`config.mk`:
```
export PLATFORM = asap7
export DESIGN_NAME = free_list_multiport
export DESIGN_NICKNAME = d
export VERILOG_FILES = /design/src/rtl/free_list_multiport_pkg.sv /design/src/rtl/free_list_multiport_lane_compactor.sv /design/src/rtl/free_list_multiport.sv
export SDC_FILE = /design/constraint.sdc
export NUM_CORES = 1
export LEC_CHECK = 0
export BUFFER_PORTS_ARGS = -buffer_cell BUFx2_ASAP7_75t_R
export CORE_ASPECT_RATIO = 0.6
export CORE_MARGIN = 0.5
export CORE_UTILIZATION = 40
export CORNER = TC
export DETAILED_ROUTE_END_ITERATION = 16
export PLACE_DENSITY = 0.63
export SETUP_SLACK_MARGIN = 30.0
export SLEW_MARGIN = 0
export SYNTH_ARGS = -nofsm -noshare
export SYNTH_HDL_FRONTEND = slang
export SYNTH_SLANG_ARGS = --single-unit
```
`constraint.sdc`:
```
# times in ps, capacitances in fF
create_clock -name clock -period 1280 [get_ports clock]
set_clock_uncertainty 10 [all_clocks]
set_input_delay 256 -clock clock [delete_from_list [all_inputs] [get_ports clock]]
set_output_delay 256 -clock clock [all_outputs]
set_load 2 [all_outputs]
```
`src/rtl/free_list_multiport_pkg.sv`:
```
// Shared constants and types for the rename-stage physical register free list.
// Default configuration: 32 arch regs, 64 pregs, 32-entry list, 4 lanes.
package free_list_multiport_pkg;

  localparam int NUM_ARCH_REGS = 32;
  localparam int NUM_PHYS_REGS = 64;
  localparam int FL_DEPTH      = NUM_PHYS_REGS - NUM_ARCH_REGS;
  localparam int ALLOC_WIDTH   = 4;
  localparam int FREE_WIDTH    = 4;
  localparam int PREG_W        = $clog2(NUM_PHYS_REGS);
  localparam int FL_PTR_W      = $clog2(FL_DEPTH) + 1;

  // Physical register index.
  typedef logic [PREG_W-1:0] preg_t;

  // List pointer: index bits plus one wrap bit.
  typedef logic [FL_PTR_W-1:0] fl_ptr_t;

endpackage

```
`src/rtl/free_list_multiport_lane_compactor.sv`:
```
// Lane compactor: exclusive prefix popcount per lane plus total popcount.
// Ports: valid (lane mask) -> prefix (set lanes below i), total (popcount).
module lane_compactor #(
  parameter int WIDTH = 4,
  parameter int CNT_W = $clog2(WIDTH + 1)
) (
  input  logic [WIDTH-1:0]            valid,
  output logic [WIDTH-1:0][CNT_W-1:0] prefix,
  output logic [CNT_W-1:0]            total
);
  import free_list_multiport_pkg::*;

  logic [CNT_W-1:0] acc;

  always_comb begin
    acc    = '0;
    prefix = '0;
    for (int i = 0; i < WIDTH; i++) begin
      prefix[i] = acc;
      acc       = acc + CNT_W'(valid[i]);
    end
    total = acc;
  end

endmodule

```
`src/rtl/free_list_multiport.sv`:
```
// Multi-port physical register free list with speculative and committed heads.
// Ports: clock/reset (sync, active-high); alloc_valid/alloc_ready/alloc_preg
// allocate lanes; free_valid/free_preg return lanes; commit_valid retires
// allocations; flush restores spec head; free_count is registered occupancy.
module free_list_multiport #(
  parameter int NUM_ARCH_REGS =
    free_list_multiport_pkg::NUM_ARCH_REGS,
  parameter int NUM_PHYS_REGS =
    free_list_multiport_pkg::NUM_PHYS_REGS,
  parameter int ALLOC_WIDTH =
    free_list_multiport_pkg::ALLOC_WIDTH,
  parameter int FREE_WIDTH =
    free_list_multiport_pkg::FREE_WIDTH,
  parameter int PREG_W = $clog2(NUM_PHYS_REGS)
) (
  input  logic                          clock,
  input  logic                          reset,
  input  logic [ALLOC_WIDTH-1:0]        alloc_valid,
  output logic                          alloc_ready,
  output logic [ALLOC_WIDTH*PREG_W-1:0] alloc_preg,
  input  logic [FREE_WIDTH-1:0]         free_valid,
  input  logic [FREE_WIDTH*PREG_W-1:0]  free_preg,
  input  logic [FREE_WIDTH-1:0]         commit_valid,
  input  logic                          flush,
  output logic [$clog2(NUM_PHYS_REGS-NUM_ARCH_REGS):0] free_count
);
  import free_list_multiport_pkg::*;

  localparam int DEPTH = NUM_PHYS_REGS - NUM_ARCH_REGS;
  localparam int IDX_W = $clog2(DEPTH);
  localparam int PTR_W = IDX_W + 1;
  localparam int A_CW  = $clog2(ALLOC_WIDTH + 1);
  localparam int F_CW  = $clog2(FREE_WIDTH + 1);

  typedef logic [PTR_W-1:0]  ptr_t;
  typedef logic [PREG_W-1:0] phys_t;

  localparam ptr_t ALLOC_N = ptr_t'(ALLOC_WIDTH);
  localparam ptr_t FULL    = ptr_t'(DEPTH);

  phys_t entries [DEPTH];
  ptr_t  spec_head;
  ptr_t  commit_head;
  ptr_t  tail;

  ptr_t  count;
  ptr_t  spec_next;
  ptr_t  commit_next;
  ptr_t  tail_next;
  logic  do_alloc;

  logic [ALLOC_WIDTH-1:0][A_CW-1:0] a_pre;
  logic [A_CW-1:0]                  a_tot;
  logic [FREE_WIDTH-1:0][F_CW-1:0]  f_pre;
  logic [F_CW-1:0]                  f_tot;
  logic [FREE_WIDTH-1:0][F_CW-1:0]  c_pre;
  logic [F_CW-1:0]                  c_tot;

  lane_compactor #(.WIDTH(ALLOC_WIDTH)) u_alloc_cmp (
    .valid  (alloc_valid),
    .prefix (a_pre),
    .total  (a_tot)
  );

  lane_compactor #(.WIDTH(FREE_WIDTH)) u_free_cmp (
    .valid  (free_valid),
    .prefix (f_pre),
    .total  (f_tot)
  );

  lane_compactor #(.WIDTH(FREE_WIDTH)) u_commit_cmp (
    .valid  (commit_valid),
    .prefix (c_pre),
    .total  (c_tot)
  );

  // Occupancy from registered pointers only; same-cycle frees never
  // raise alloc_ready.
  assign count       = tail - spec_head;
  assign alloc_ready = (count >= ALLOC_N);
  assign do_alloc    = (|alloc_valid) & alloc_ready & ~flush;

  // Valid lanes read consecutive slots starting at spec_head.
  always_comb begin
    alloc_preg = '0;
    for (int i = 0; i < ALLOC_WIDTH; i++) begin
      alloc_preg[i*PREG_W +: PREG_W] =
        entries[IDX_W'(spec_head + ptr_t'(a_pre[i]))];
    end
  end

  // Flush rewinds to the committed head, including this cycle's commits.
  always_comb begin
    spec_next = spec_head;
    if (flush) begin
      spec_next = commit_head + ptr_t'(c_tot);
    end else if (do_alloc) begin
      spec_next = spec_head + ptr_t'(a_tot);
    end
  end

  assign commit_next = commit_head + ptr_t'(c_tot);
  assign tail_next   = tail + ptr_t'(f_tot);

  always_ff @(posedge clock) begin
    if (reset) begin
      spec_head   <= '0;
      commit_head <= '0;
      tail        <= FULL;
      free_count  <= FULL;
      for (int k = 0; k < DEPTH; k++) begin
        entries[k] <= phys_t'(NUM_ARCH_REGS + k);
      end
    end else begin
      spec_head   <= spec_next;
      commit_head <= commit_next;
      tail        <= tail_next;
      free_count  <= tail_next - spec_next;
      for (int j = 0; j < FREE_WIDTH; j++) begin
        if (free_valid[j]) begin
          entries[IDX_W'(tail + ptr_t'(f_pre[j]))] <=
            free_preg[j*PREG_W +: PREG_W];
        end
      end
    end
  end

  // Protocol checks for the surrounding pipeline; not handled in logic.
  always_ff @(posedge clock) begin
    if (!reset) begin
      assert (int'(count) + int'(f_tot) <= DEPTH)
        else $error("free list overflow: count=%0d frees=%0d",
                    count, f_tot);
      assert (int'(c_pre[FREE_WIDTH-1]) +
              int'(commit_valid[FREE_WIDTH-1]) <=
              int'(ptr_t'(spec_head - commit_head)))
        else $error("commit head passes spec head");
      for (int j = 0; j < FREE_WIDTH; j++) begin
        assert (!(free_valid[j] &&
                  free_preg[j*PREG_W +: PREG_W] == '0))
          else $error("preg 0 freed on lane %0d", j);
      end
    end
  end

endmodule

```
### Word level (Yosys, flattened, before mapping)

Memory sizes are Yosys's and may differ from the RTL's. A register that Yosys moved wholly into a read port is not among the register bits.
Index checks and enable logic that the tools add are counted.

| storage, ports and cells | value |
|---|---|
| register bits | 24 |
| RAM bits | 192 |
| bits of input ports | 39 |
| output and inout port bits | 31 |
| logic and storage cells | 63 |
| memories kept | 1 |

Memory list:

| name | words | width | read ports | clocked after memory_dff | wr ports | line | text |
|---|---|---|---|---|---|---|---|
| entries | 32 | 6 | 4 | 1 | 32 | free_list_multiport.sv:41 | `phys_t entries [DEPTH];` |

| cells by class | value |
|---|---|
| $add $sub $neg | 20 |
| $lt $le $gt $ge | 1 |
| multiplexer cells | 29 |
| bitwise operators | 3 |
| reduce and logical (&&, ||, !) cells | 5 |

Operators by type and width:

| operator | count |
|---|---|
| 6-bit 2-to-1 mux | 6 |
| 5-bit 2-to-1 mux | 5 |
| 6-bit OR reduction | 4 |
| 5-bit by 3-bit adder with 5-bit output | 4 |
| 3-bit by 1-bit adder with 3-bit output | 6 |
| 6-bit by 3-bit adder with 6-bit output | 3 |
| 1-bit 2-to-1 mux | 18 |
| 6-bit subtractor | 2 |
| 5-bit by 1-bit adder with 5-bit output | 2 |
| 1-bit by 1-bit adder with 2-bit output | 3 |
| 6-bit by 3-bit >= comparator with 1-bit output (second input constant) | 1 |
| 4-bit OR reduction | 1 |
| 1-bit bitwise AND | 2 |
| 1-bit NOT | 1 |

### Depth between registers and ports, before layout

| logic depth | value |
|---|---|
| depth in word-level cells | 7 |
| gate-level depth with buffers | 15 |

### Cells and area by module

Synthesis repeated with hierarchy kept, for this count alone.

| unflattened totals | value |
|---|---|
| cells, all modules | 3582 |
| area, all modules | 379.605 sq um |

Modules (own cells, without submodules):

| module | instances | cells an instance | area an instance (sq um) | sequential area each (sq um) |
|---|---|---|---|---|
| free_list_multiport | 1 | 3525 | 374.269 | 62.986 |
| lane_compactor | 3 | 19 | 1.779 | 0.000 |

### Worst setup path before layout

No wires, ideal clock.

| path | value |
|---|---|
| path type | in2out |
| start | input port alloc_valid[0] |
| end | output port alloc_preg[22] |
| arrival time | 721.9 ps |
| required time | 1014.0 ps |
| slack | 292.1 ps |
| cell stages on the path | 12 |
| path buffers | 2 |
| cells stage by stage | INVx1 -> FAx1 -> AND2x2 -> FAx1 -> INVx1 -> BUFx2 -> BUFx2 -> OA211x2 -> AO21x1 -> OA211x2 -> OR3x1 -> OA21x2 |

| on the way | value |
|---|---|
| longest elaborated chain between the ends | 4 |

RTL lines:

| item | line | text |
|---|---|---|
| start: declaration | free_list_multiport.sv:18 | `input logic [ALLOC_WIDTH-1:0] alloc_valid,` |
| 1-bit by 1-bit adder with 2-bit output | free_list_multiport_lane_compactor.sv:20 | `acc = acc + CNT_W'(valid[i]);` |
| 3-bit by 1-bit adder with 3-bit output | free_list_multiport_lane_compactor.sv:20 |  |
| 5-bit by 3-bit adder with 5-bit output | free_list_multiport.sv:88 | `entries[IDX_W'(spec_head + ptr_t'(a_pre[i]))];` |
| memory read 32 x 6 bit | n/a |  |
| end: declaration | free_list_multiport.sv:20 | `output logic [ALLOC_WIDTH*PREG_W-1:0] alloc_preg,` |

No other way between the ends.

### Final worst setup path

| path | value |
|---|---|
| start | input port alloc_valid[0] |
| end | output port alloc_preg[20] |

The elaborated chain is that of the path after synthesis.

==> impl_results.md <==
- H-tree depth: 1
- Hold Crit Class: reg2reg
- Slew Limit Headroom: 0.0596
- Upper clock frequency limit: 860 MHz
- Via count: 35000
- Antenna diode count: 0
- Crit path launch: alloc_valid[0]
- Synth-to-Final Area Change: -0.805%
- Synthesized net count: 3265
- DR pass1 iterations: 5
- CP max FO: 25
- Pre-CTS setup slack: 135 ps
- Final min period: 1163 ps
- Syn avg cell area: 0.110 sq um
- IO buf count: 69
- Slew Viols, Final: 0
- Die Ht: 24.0 microns
- Clock Sinks: 216
- Fillers: 4471
- Leak pwr: 0.326 uW
- Starting Density: 0.402
- Max-cap viol count: 0
- Vias in the first global route: 27500
- Most common cell after layout, fill and taps aside: AO21x1
- Die ar.: 945 sq um
- Clock Tree Root: BUFx8
- Setup Fix Bufs, Post-CTS: 0
- Compound-Gate Fraction of Synth Area: 0.415
- Die W: 39.4 microns
- DP Area: 345 sq um
- First-pass GRT wire length: 19.3 mm
- Design area: 350 sq um
- Worst skew pair latency: 89 ps
- Fin. Hold Viols: 0
- Slew @ Worst Pin: 301 ps
- GR Overflow Total: 0
- HP Start: commit_head[4]$_SDFF_PP0_
- Pwr dens: 3930 mW/mm^2
- Critical path class: in2out
- Reg-to-Reg Start: tail[2]$_SDFF_PP0_
- Syn Inst Count: 3211
- Unrepaired setup endpoints after global routing: no
- Synth warn: 1
- Library cells used by synthesis: 40
- FFs w/ async S/R, synth: 0
- Via density: 10.8
- Clk slew on worst S/H paths: 18 ps
- Commonest non-fill, non-tap cells in the layout: 426 x AO21x1, 412 x NAND2x1, 393 x OA211x2
- Layout cell share with drive strength beyond 1: 0.359
- Main combinational cell family by area after synthesis: compound AO/OA/AOI/OAI gates
- WP data arrival: 897 ps
- Ports: 70
- VDD IR max: 1.91 mV
- Total wire length: 14.3 mm
- CP Capture Type: primary output
- Area leader, netlist: DFFHQNx1
- Main synth FF type: DFFHQNx1
- Post-Syn Area: 353 sq um
- Area of the multi-input gates: 257 sq um
- DR DRC count: 0
- Top cells by area, synth: DFFHQNx1 18%, OA211x2 13%, AO21x1 11%
- Post-synthesis adder-cell area fraction: 0.00904
- Final setup viols: 0
- Simple-Gate Fraction of Synth Area: 0.279
- Overall power: 1380 uW
- CP required: 1014 ps
- CTS Buffer Depth: 3
- Row cnt: 85
- Setup WS post-layout: 117 ps
- Synth top area share: 0.178
- Final core utilization: 0.399
- Gp weighted congestion: 0.658
- FF/Latch Area: 63.0 sq um
- DR WL/cell: 4.40 microns
- Post-cts hold buffer count: 0
- Post-DP HPWL: 10.0 mm
- CTS tree: built
- Xor/xnor share of the synthesized area: 0.0245
- Post-synthesis sequential area ratio: 0.178
- Outcome: finished clean
- TNS Setup: 0 ps
- Startpoint type of the worst setup path: primary input
- Total GRT Usage: 0.171
- Resized Gates After CTS: 0
- Final ANT Viol Nets: 0
- Final worst-path cycle share: 0.909
- FF+latch count, synth: 216
- Largest net degree at the start of global routing: 98
- Core ar.: 879 sq um
- Nets: 3070
- Inserted Clock Buffers: 14
- Iter 0 DRT Violations: 1526
-- routing by layer --
metal,global-route usage,share of wire,vias to the layer above,routed length [microns]
M5,0.0319,0.037,66,523
M4,0.118,0.24,553,3380
M3,0.291,0.41,4755,5780
M1,-,-,11500,-
M6,0,0.0041,5,59
M7,0.000884,0.00049,-,7
M2,0.403,0.32,18100,4510
-- synth_stat cells (2+ instances only) --
cell type  instances
AND2x2           228
AND3x1           125
AND4x1             4
AND5x1            18
AO21x1           426
AO221x1          114
AO222x2           66
AO22x1             3
AO32x1            30
AO33x2             2
AOI211x1           2
AOI21x1           12
AOI221x1           9
AOI22x1            4
BUFx2            305
BUFx3              2
BUFx6f             2
DFFHQNx1         216
FAx1              15
INVx1            239
INVx2              5
NAND2x1          412
NAND3x1            4
NOR2x1            66
NOR3x1             5
OA211x2          393
OA21x2           100
OA222x2           65
OA22x2            13
OA31x2             3
OAI21x1           19
OAI22x1            3
OR2x2             30
OR3x1            196
OR4x1             18
XNOR2x2           40
XOR2x2            14
-- sequential cells by signal, summed over array words and instances, names as in the netlist --
| register | flops |
|---|---|
| tail | 6 |
| free_count | 6 |
| spec_head | 6 |
| entries | 192 |
| commit_head | 6 |
-- worst max-delay path, cell delays in order --
cell and delay (ps):
BUFx2 23, INVx1 27, FAx1 121, AND2x2 46, FAx1 69, INVx1 77
BUFx3 61, OA211x2 54, OR3x1 29, OA211x2 35, AO21x1 32, OA21x2 31
BUFx2 23
-- kinds of logic (layout without fill, tap and decap cells) --
| kind of cell | after synthesis | in the layout |
|---|---|---|
| and+or+nand+nor | 1107 | 1107 |
| xor gates and xnor gates | 54 | 54 |
| adders and majority gates | 16 | 16 |
| AOI/OAI and AO/OA | 1264 | 1264 |
| DFF | 216 | 216 |
| buffers and inverters | 554 | 367 |
-- report_power, final --
| part | internal, uW | total, uW | switching, uW |
|---|---|---|---|
| combinational | 417 | 905 | 488 |
| clock | 86.7 | 168 | 81.1 |
| sequential | 248 | 304 | 55.7 |
-- stage by stage --
step / hold slack, ps / std cells
after floorplan: 49.7 / 3211
after global placement: 56.5 / 3213
after detailed placement: 57.0 / 3213
after CTS: 57.3 / 3237
after global routing: 60.7 / 3237
final: 57.2 / 3237
-- final timing paths --
check                                   end  cells past startpoint  slack [ps]
setup reg to reg   free_count[4]$_SDFF_PP0_                     13         611
hold reg to reg   commit_head[4]$_SDFF_PP0_                      2          57
hold / removal    commit_head[4]$_SDFF_PP0_                      2          57
setup / recovery             alloc_preg[20]                     13         117
-- layout make-up --
| cell class | instances | share of cell area |
|---|---|---|
| Clock buffer | 20 | 0.0148 |
| Clock inverter | 4 | 0.00125 |
| Inverter | 245 | 0.0309 |
| Multi-Input combinational cell | 2441 | 0.733 |
| Sequential cell | 216 | 0.180 |
| Tap cell | 213 | 0.0177 |
| Timing Repair Buffer | 98 | 0.0228 |
(Power assumes the default switching activity.)
